$ cat src/rtl/ram_loader_if.sv
// Upstream byte-stream handshake between a byte source and ram_loader.
// The source uses the master modport; the loader uses the slave modport.
interface ram_loader_if;
    logic       byte_valid;
    logic [7:0] byte_data;
    logic       byte_ready;

    modport master (output byte_valid, output byte_data, input byte_ready);
    modport slave  (input byte_valid, input byte_data, output byte_ready);
endinterface

$ cat src/rtl/ram_loader.sv
// Bootstrap loader that owns the RAM16K write port: it passes the CPU controls
// through when idle, and writes big-endian byte pairs to consecutive addresses during a session.
module ram_loader #(
    parameter int ADDR_W = 14,
    parameter int DATA_W = 16
) (
    input  logic              clk,
    input  logic              rst_n,
    input  logic              start,
    input  logic [ADDR_W-1:0] start_addr,
    input  logic [ADDR_W:0]   word_count,
    ram_loader_if.slave       bytes,
    input  logic [DATA_W-1:0] cpu_in,
    input  logic              cpu_load,
    input  logic [ADDR_W-1:0] cpu_address,
    output logic [DATA_W-1:0] ram_in,
    output logic              ram_load,
    output logic [ADDR_W-1:0] ram_address,
    output logic              busy,
    output logic              done
);

    localparam logic [2:0] IDLE   = 3'd0;
    localparam logic [2:0] GET_HI = 3'd1;
    localparam logic [2:0] GET_LO = 3'd2;
    localparam logic [2:0] WRITE  = 3'd3;
    localparam logic [2:0] DONE   = 3'd4;

    logic [2:0]        state_q, state_d;
    logic [7:0]        hi_q, hi_d;
    logic [7:0]        lo_q, lo_d;
    logic [ADDR_W-1:0] addr_q, addr_d;
    logic [ADDR_W:0]   rem_q, rem_d;

    always_comb begin
        state_d = state_q;
        hi_d    = hi_q;
        lo_d    = lo_q;
        addr_d  = addr_q;
        rem_d   = rem_q;
        case (state_q)
            IDLE: begin
                if (start) begin
                    if (word_count != '0) begin
                        addr_d  = start_addr;
                        rem_d   = word_count;
                        state_d = GET_HI;
                    end else begin
                        state_d = DONE;
                    end
                end
            end
            GET_HI: begin
                if (bytes.byte_valid) begin
                    hi_d    = bytes.byte_data;
                    state_d = GET_LO;
                end
            end
            GET_LO: begin
                if (bytes.byte_valid) begin
                    lo_d    = bytes.byte_data;
                    state_d = WRITE;
                end
            end
            WRITE: begin
                // Address wraps naturally at 2^ADDR_W.
                addr_d  = addr_q + 1'b1;
                rem_d   = rem_q - 1'b1;
                state_d = (rem_q == 1) ? DONE : GET_HI;
            end
            DONE:    state_d = IDLE;
            default: state_d = IDLE;
        endcase
    end

    always_ff @(posedge clk or negedge rst_n) begin
        if (!rst_n) begin
            state_q <= IDLE;
            hi_q    <= '0;
            lo_q    <= '0;
            addr_q  <= '0;
            rem_q   <= '0;
        end else begin
            state_q <= state_d;
            hi_q    <= hi_d;
            lo_q    <= lo_d;
            addr_q  <= addr_d;
            rem_q   <= rem_d;
        end
    end

    always_comb begin
        busy             = (state_q != IDLE);
        done             = (state_q == DONE);
        bytes.byte_ready = (state_q == GET_HI) || (state_q == GET_LO);
        if (busy) begin
            ram_in      = {hi_q, lo_q};
            ram_load    = (state_q == WRITE);
            ram_address = addr_q;
        end else begin
            ram_in      = cpu_in;
            ram_load    = cpu_load;
            ram_address = cpu_address;
        end
    end

endmodule

$ cat src/flat_wrapper.sv
// flat-port wrapper written by rule: the top's interface ports become plain ports
module ram_loader_flat 
#(
    parameter int ADDR_W = 14,
    parameter int DATA_W = 16
)
  (clk, rst_n, start, start_addr, word_count, cpu_in, cpu_load, cpu_address, ram_in, ram_load, ram_address, busy, done, bytes_byte_valid, bytes_byte_data, bytes_byte_ready);
  ram_loader_if bytes_i ();
  input  logic clk;
  input  logic rst_n;
  input  logic start;
  input  logic [ADDR_W-1:0] start_addr;
  input  logic [ADDR_W:0] word_count;
  input  logic [DATA_W-1:0] cpu_in;
  input  logic cpu_load;
  input  logic [ADDR_W-1:0] cpu_address;
  output logic [DATA_W-1:0] ram_in;
  output logic ram_load;
  output logic [ADDR_W-1:0] ram_address;
  output logic busy;
  output logic done;
  input wire logic [$bits(bytes_i.byte_valid)-1:0] bytes_byte_valid;
  input wire logic [$bits(bytes_i.byte_data)-1:0] bytes_byte_data;
  output wire logic [$bits(bytes_i.byte_ready)-1:0] bytes_byte_ready;
  assign bytes_i.byte_valid = bytes_byte_valid;
  assign bytes_i.byte_data = bytes_byte_data;
  assign bytes_byte_ready = bytes_i.byte_ready;
  ram_loader #(.ADDR_W(ADDR_W), .DATA_W(DATA_W)) u_core (.clk(clk), .rst_n(rst_n), .start(start), .start_addr(start_addr), .word_count(word_count), .bytes(bytes_i), .cpu_in(cpu_in), .cpu_load(cpu_load), .cpu_address(cpu_address), .ram_in(ram_in), .ram_load(ram_load), .ram_address(ram_address), .busy(busy), .done(done));
endmodule
$ cat config.mk
export PLATFORM = ihp-sg13g2
export DESIGN_NAME = ram_loader_flat
export DESIGN_NICKNAME = d
export VERILOG_FILES = /design/src/rtl/ram_loader_if.sv /design/src/rtl/ram_loader.sv /design/src/flat_wrapper.sv
export SDC_FILE = /design/constraint.sdc
export NUM_CORES = 1
export LEC_CHECK = 0
export BUFFER_PORTS_ARGS = -buffer_cell sg13g2_buf_4
export CAP_MARGIN = 20
export CORE_ASPECT_RATIO = 1.1
export CORE_UTILIZATION = 57
export CTS_BUF_LIST = sg13g2_buf_4 sg13g2_buf_8
export DETAILED_ROUTE_END_ITERATION = 7
export GPL_ROUTABILITY_DRIVEN = 0
export HOLD_SLACK_MARGIN = 0.1
export PLACE_DENSITY = 0.89
export SYNTH_ARGS = -nofsm -noshare
export SYNTH_HDL_FRONTEND = slang
export SYNTH_SLANG_ARGS = --single-unit
export TNS_END_PERCENT = 20
$ cat constraint.sdc
create_clock -name clk -period 2.9 [get_ports clk]
set_input_delay 0.58 -clock clk [delete_from_list [all_inputs] [get_ports clk]]
set_output_delay 0.58 -clock clk [all_outputs]
set_load 0.05 [all_outputs]
==> results.sh, run 1 <==
export IMPL_ys_seq_area_frac=0.466
export IMPL_crit_start="u_core.state_q[0]"
export IMPL_rsz0062_at_grt="no"
export IMPL_cts_resized=0
export IMPL_rows=25
export IMPL_synth_top_area_frac=0.466
export IMPL_syn_avg_cell_area_um2=16.6
export IMPL_synthesis_area_um2=5050
export IMPL_end_kind="output port"
export IMPL_placed_area_um2=6590
export IMPL_ys_top_cells_by_count="48 x dfrbpq_1, 44 x mux2_1, 27 x nand2_1"
export IMPL_use_metal4=0.000869
export IMPL_final_layout_size_suffix_gt1_frac=0.278
export IMPL_root_buffer="buf_4"
export IMPL_power_density_nw_per_um2=516
export IMPL_io_buffers=105
export IMPL_setup_ws_ns=0.914
export IMPL_cp_common_cell="buf_1"
export IMPL_overflow=0
export IMPL_p_sw_frac=0.372
export IMPL_worstMarginPinSlew_ns=0.380
export IMPL_core_area_um2=8440
export IMPL_r2r_setup_slack_ns=1.46
export IMPL_r2r_start="u_core.state_q[0]"
export IMPL_hold_violations=0
export IMPL_synth_cell_types=27
export IMPL_pre_cts_slack_ns=1.02
export IMPL_well_tap_count=0
export IMPL_synth_area_top_cells="dfrbpq_1 47%, mux2_1 16%, nand3_1 4.1%, a21oi_1 4.0%, nand2_1 3.9%"
export IMPL_drc=0
export IMPL_synthesis_instances=304
export IMPL_p_int_mw=2.18
export IMPL_grt_pass1_wl_mm=18.2
export IMPL_die_w_um=125
export IMPL_clk_pin_slew_ns=0.05
export IMPL_p_seq_frac=0.426
export IMPL_die_h_um=134
export IMPL_finalMaxSlewViolations=0
export IMPL_clockPowerShare=0.072
export IMPL_status="finished clean"
export IMPL_cts_buffers=9
export IMPL_drt_pass1_iterations=4
export IMPL_post_drt_wl_per_cell_um=27.9
export IMPL_drtIter0Drc=147
export IMPL_grt_util_metal2=0.253
export IMPL_pwr_share_comb=0.502
export IMPL_ctsHoldBuffers=0
export IMPL_dp_hpwl_mm=9.81
export IMPL_postCtsSetupRepairBufs=0
export IMPL_cts_tree="done"
export IMPL_synth_largest_area_cell="dfrbpq_1"
export IMPL_worstPathCellList="nor3_2 > buf_1 > buf_1 > mux2_1 > buf_4"
export IMPL_clockBufferDepth=2
export IMPL_vias=2666
export IMPL_yosys_cell_count_top_type="dfrbpq_1"
export IMPL_arrival_ns=1.41
export IMPL_clock_latency_ns=0.23
export IMPL_fin_util=0.796
export IMPL_grt_busiest_layer="Metal2"
export IMPL_grt_pass1_vias=2702
export IMPL_tns_ns=0
export IMPL_dieArea_um2=16700
export IMPL_hold_path_class="reg -> reg"
export IMPL_pin_count=106
export IMPL_wl_mm=11.8
export IMPL_holdWs_ns=0.309
export IMPL_cap_violations=0
export IMPL_cp_slowest_stage_delay_ns=0.24
export IMPL_synth_warnings=1
export IMPL_period_minus_slack_ns=1.99
export IMPL_min_period_over_period=0.685
export IMPL_crit_type="reg -> out"
export IMPL_syn_nets=376
export IMPL_cts_sinks=48
export IMPL_start_util=0.598
export IMPL_setup_worst_path_end="ram_in[13]"
export IMPL_drtAntennaViolNets=0
export IMPL_cp_start_kind="flip-flop"
export IMPL_drt_vias_per_instance=6.27
export IMPL_setup_viol=0
export IMPL_n_antenna_cell=0
export IMPL_critPathMaxFanout=8
export IMPL_cellLeakagePower_nw=160
export IMPL_fmax_mhz=503
export IMPL_area_growth_pct=33.1
export IMPL_htree_num_levels=3
export IMPL_cpMaxStageDelayCell="buf_1"
export IMPL_synth_seq_cells=48
export IMPL_r2r_cells=6
export IMPL_nets=499
export IMPL_grt_use_metal3=0.155
export IMPL_grt_usage=0.0989
export IMPL_skew_ns=0.00565
export IMPL_fin_area_um2=6720
export IMPL_r2r_end="u_core.addr_q[7]"
export IMPL_worstPathRequired_ns=2.32
export IMPL_antenna_found_initial=0
export IMPL_drv_fanout=0
export IMPL_p_sw_mw=1.29
export IMPL_relSlewSlack=0.848
export IMPL_grt_max_degree=9
export IMPL_vdd_drop_max_v=0.00414
export IMPL_synth_flop_cell="dfrbpq_1"
per-stage QoR:
stage | power, mW | std cells
after floorplan | 2.62 | 304
after global placement | 3.17 | 416
after detailed placement | 3.22 | 416
after CTS | 3.47 | 425
after global routing | 3.63 | 425
final | 3.46 | 425
worst max-delay path, delay by kind of cell (launching register included):
kind | cells | cell delay (ns)
mux | 1 | 0.21
simple gates | 1 | 0.19
flops | 1 | 0.19
buf+inv | 3 | 0.58
power by group through the flow:
stage               Combinational (mW)  Clock (mW)  Sequential (mW)
global placement                  1.69           0             1.47
global route                      1.85       0.279             1.50
detailed placement                1.73           0             1.48
finish                            1.74       0.248             1.48
floorplan                         1.20           0             1.43
CTS                               1.74       0.254             1.47
state kept, by name (all words and copies together), names as in the netlist:
register / count
u_core.addr_q: 14
u_core.hi_q: 8
u_core.lo_q: 8
u_core.state_q: 3
u_core.rem_q: 15
metal layers:
metal / vias to the layer above / wire (µm)
Metal1: 1369 / -
Metal2: 1226 / 6110
Metal3: 69 / 5350
Metal4: 2 / 372
Metal5: - / 9
cell usage in the layout, fill, tap and decap left out:
master	instances
a21oi_1	22
nor2b_1	2
mux2_1	44
nand3_1	23
inv_1	13
and2_1	3
nor3_1	15
or2_1	3
a22oi_1	3
buf_1	24
o21ai_1	17
nand3b_1	2
and4_1	2
a21o_1	1
dfrbpq_1	48
nor2_1	25
buf_4	114
nor3_2	1
nand4_1	6
nand2b_1	8
or3_1	3
nor2_2	3
nor4_1	9
a221oi_1	4
and3_1	3
nand2_1	27
worst min-delay path by stage:
| stage | slack (ns) | cells after the start | to | start |
|---|---|---|---|---|
| floorplan | 0.27 | 2 | u_core.rem_q[3] | u_core.rem_q[3] |
| global placement | 0.29 | 2 | u_core.rem_q[3] | u_core.rem_q[3] |
| detailed placement | 0.29 | 2 | u_core.rem_q[3] | u_core.rem_q[3] |
| CTS | 0.31 | 2 | u_core.rem_q[3] | u_core.rem_q[3] |
| global route | 0.33 | 2 | u_core.rem_q[3] | u_core.rem_q[3] |
| finish | 0.31 | 2 | u_core.rem_q[3] | u_core.rem_q[3] |
cell type report:
cell class                 count  area [µm²]
clock buffer                   9         131
fill                         365        1720
inverter                      13        70.8
multi-input combinational    226        2470
sequential                    48        2350
timing repair buffer         129        1700
logic make-up after synthesis:
group	count (synthesis)	share of synthesized area
mux	44	0.158
buf+inv	30	0.0453
compound gates	47	0.0906
simple gates	135	0.240
flops	48	0.466
Note: power is estimated with default switching activity, not from simulation.
==> inputs of run 2 (changes only) <==
--- a/config.mk
+++ b/config.mk
@@ -8,12 +8,12 @@
 export BUFFER_PORTS_ARGS = -buffer_cell sg13g2_buf_4
 export CAP_MARGIN = 20
 export CORE_ASPECT_RATIO = 1.1
-export CORE_UTILIZATION = 57
+export CORE_UTILIZATION = 48
 export CTS_BUF_LIST = sg13g2_buf_4 sg13g2_buf_8
 export DETAILED_ROUTE_END_ITERATION = 7
 export GPL_ROUTABILITY_DRIVEN = 0
 export HOLD_SLACK_MARGIN = 0.1
-export PLACE_DENSITY = 0.89
+export PLACE_DENSITY = 0.8
 export SYNTH_ARGS = -nofsm -noshare
 export SYNTH_HDL_FRONTEND = slang
 export SYNTH_SLANG_ARGS = --single-unit
==> constraint.sdc (replaced) <==
create_clock -name clk -period 1.75 [get_ports clk]
set_input_delay 0.35 -clock clk [delete_from_list [all_inputs] [get_ports clk]]
set_output_delay 0.35 -clock clk [all_outputs]
set_load 0.05 [all_outputs]
==> run 2 against run 1 <==
Against the previous run:
- final area grew 0.84%
- setup slack lost 0.73 ns
- critical path depth unchanged
- combinational power grew 65%
- total power grew 65%
- sequential share of layout area decreased by 0.29 points
==> results.sh, run 2 (synthesis gave the netlist of run 1 again) <==
export IMPL_status="finished clean"
export IMPL_grt_pass1_vias=2756
export IMPL_final_cell_mix="114 x buf_4, 48 x dfrbpq_1, 44 x mux2_1, 28 x buf_1, 27 x nand2_1"
export IMPL_regMostFlops="u_core.rem_q"
export IMPL_rsz0062_at_grt="no"
export IMPL_antenna_found_initial=0
export IMPL_vdd_drop_max_v=0.00708
export IMPL_root_buffer="buf_4"
export IMPL_cts_buffers=9
export IMPL_skew_ns=0.00815
export IMPL_setup_ws_ns=0.186
export IMPL_cellLeakagePower_nw=264
export IMPL_drtIter0Drc=208
export IMPL_io_buffers=105
export IMPL_dieArea_um2=18900
export IMPL_area_growth_pct=34.2
export IMPL_pin_count=106
export IMPL_overflow=0
export IMPL_min_period_over_period=0.893
export IMPL_crit_type="reg -> out"
export IMPL_r2r_setup_slack_ns=0.37
export IMPL_power_density_nw_per_um2=846
export IMPL_end_kind="output port"
export IMPL_hold_path_class="in -> async"
export IMPL_worstMarginPinSlew_ns=0.409
export IMPL_worstPathRequired_ns=1.40
export IMPL_core_area_um2=10300
export IMPL_worst_path_stages=5
export IMPL_drt_pass1_iterations=4
export IMPL_grt_usage=0.0865
export IMPL_critPathMaxFanout=7
export IMPL_cp_top_family="buffers and inverters"
export IMPL_post_drt_wl_per_cell_um=26.4
export IMPL_n_antenna_cell=0
export IMPL_finalMaxSlewViolations=0
export IMPL_drc=0
export IMPL_relSlewSlack=0.837
export IMPL_r2r_end="u_core.rem_q[7]"
export IMPL_drtAntennaViolNets=0
export IMPL_grt_pass1_wl_mm=18.4
export IMPL_r2r_cells=7
export IMPL_cap_violations=0
export IMPL_pre_cts_slack_ns=0.185
export IMPL_rows=28
export IMPL_die_w_um=133
export IMPL_die_h_um=143
export IMPL_drt_vias_per_instance=6.00
export IMPL_grt_max_degree=9
export IMPL_nets=506
export IMPL_well_tap_count=0
export IMPL_cpMaxStageDelayCell="dfrbpq_1"
export IMPL_cts_tree="done"
export IMPL_fmax_mhz=640
export IMPL_final_layout_size_suffix_gt1_frac=0.280
export IMPL_start_util=0.489
export IMPL_setup_worst_path_end="ram_in[11]"
export IMPL_crit_start="u_core.state_q[1]"
export IMPL_cp_start_kind="flip-flop"
export IMPL_drv_fanout=0
export IMPL_htree_num_levels=3
export IMPL_dp_hpwl_mm=9.59
export IMPL_n_fill_cell=543
export IMPL_worstPathCellList="nor3_2 > buf_2 > buf_1 > mux2_1 > buf_4"
export IMPL_r2r_start="u_core.state_q[0]"
export IMPL_period_minus_slack_ns=1.56
export IMPL_hold_violations=0
export IMPL_clockBufferDepth=2
export IMPL_cp_slowest_stage_delay_ns=0.19
export IMPL_arrival_ns=1.21
export IMPL_clk_pin_slew_ns=0.05
export IMPL_largest_reg_flops=15
export IMPL_wl_mm=11.4
export IMPL_final_common_cell="buf_4"
export IMPL_tns_ns=0
export IMPL_cts_sinks=48
export IMPL_vias=2590
export IMPL_ctsHoldBuffers=0
export IMPL_setup_viol=0
export IMPL_clock_latency_ns=0.23
export IMPL_reg_top3="u_core.rem_q (15), u_core.addr_q (14)"
export IMPL_path_buf_inv=3
[run 2: changes by cell type in the layout (fill, tap and decap cells not counted), sizes merged]
cell,change
buf,+7
[run 2: cell type report]
cell class / count / area, µm² / area share
clock buffers: 9 / 131 / 0.0193
repair buffers: 136 / 1750 / 0.259
inverters: 13 / 70.8 / 0.0104
multi-input cells: 226 / 2470 / 0.364
flip-flops and latches: 48 / 2350 / 0.347
[run 2: repair_timing]
item	CTS	global route
gates resized for setup	0	2
endpoints found under the setup margin	0	15
setup buffers	0	0
[run 2: per-stage QoR]
step	power, mW	utilization	std cells	hold slack (ns)	instance area (µm²)
after floorplan	4.35	-	304	0.273	5050
after global placement	5.29	0.644	423	0.288	6640
after detailed placement	5.34	0.644	423	0.292	6640
after CTS	5.75	0.656	432	0.283	6770
after global routing	6.05	0.657	432	0.277	6770
final	5.73	0.657	432	0.296	6770
[run 2: how the worst min path moves through the flow]
| stage | slack (ns) | to | start | depth (start not counted) |
|---|---|---|---|---|
| after global placement | 0.29 | u_core.rem_q[13] | u_core.rem_q[13] | 2 |
| final | 0.30 | u_core.rem_q[8] | rst_n | 1 |
| after floorplan | 0.27 | u_core.rem_q[3] | u_core.rem_q[3] | 2 |
| after detailed placement | 0.29 | u_core.rem_q[13] | u_core.rem_q[13] | 2 |
| after CTS | 0.28 | u_core.rem_q[1] | word_count[1] | 3 |
| after global routing | 0.28 | u_core.rem_q[8] | rst_n | 1 |
[run 2: routing by layer]
layer	up-vias	global-route usage	wire [µm]	part of all wire
Metal5	-	0	7	0.00061
Metal4	2	0	195	0.017
Metal3	51	0.133	5250	0.46
Metal2	1158	0.226	5960	0.52
Metal1	1379	-	-	-
[run 2: where the power goes]
part	internal, mW	switching, mW
Sequential	2.18	0.258
Clock	0.189	0.224
Combinational	1.25	1.62
Total	3.63	2.10
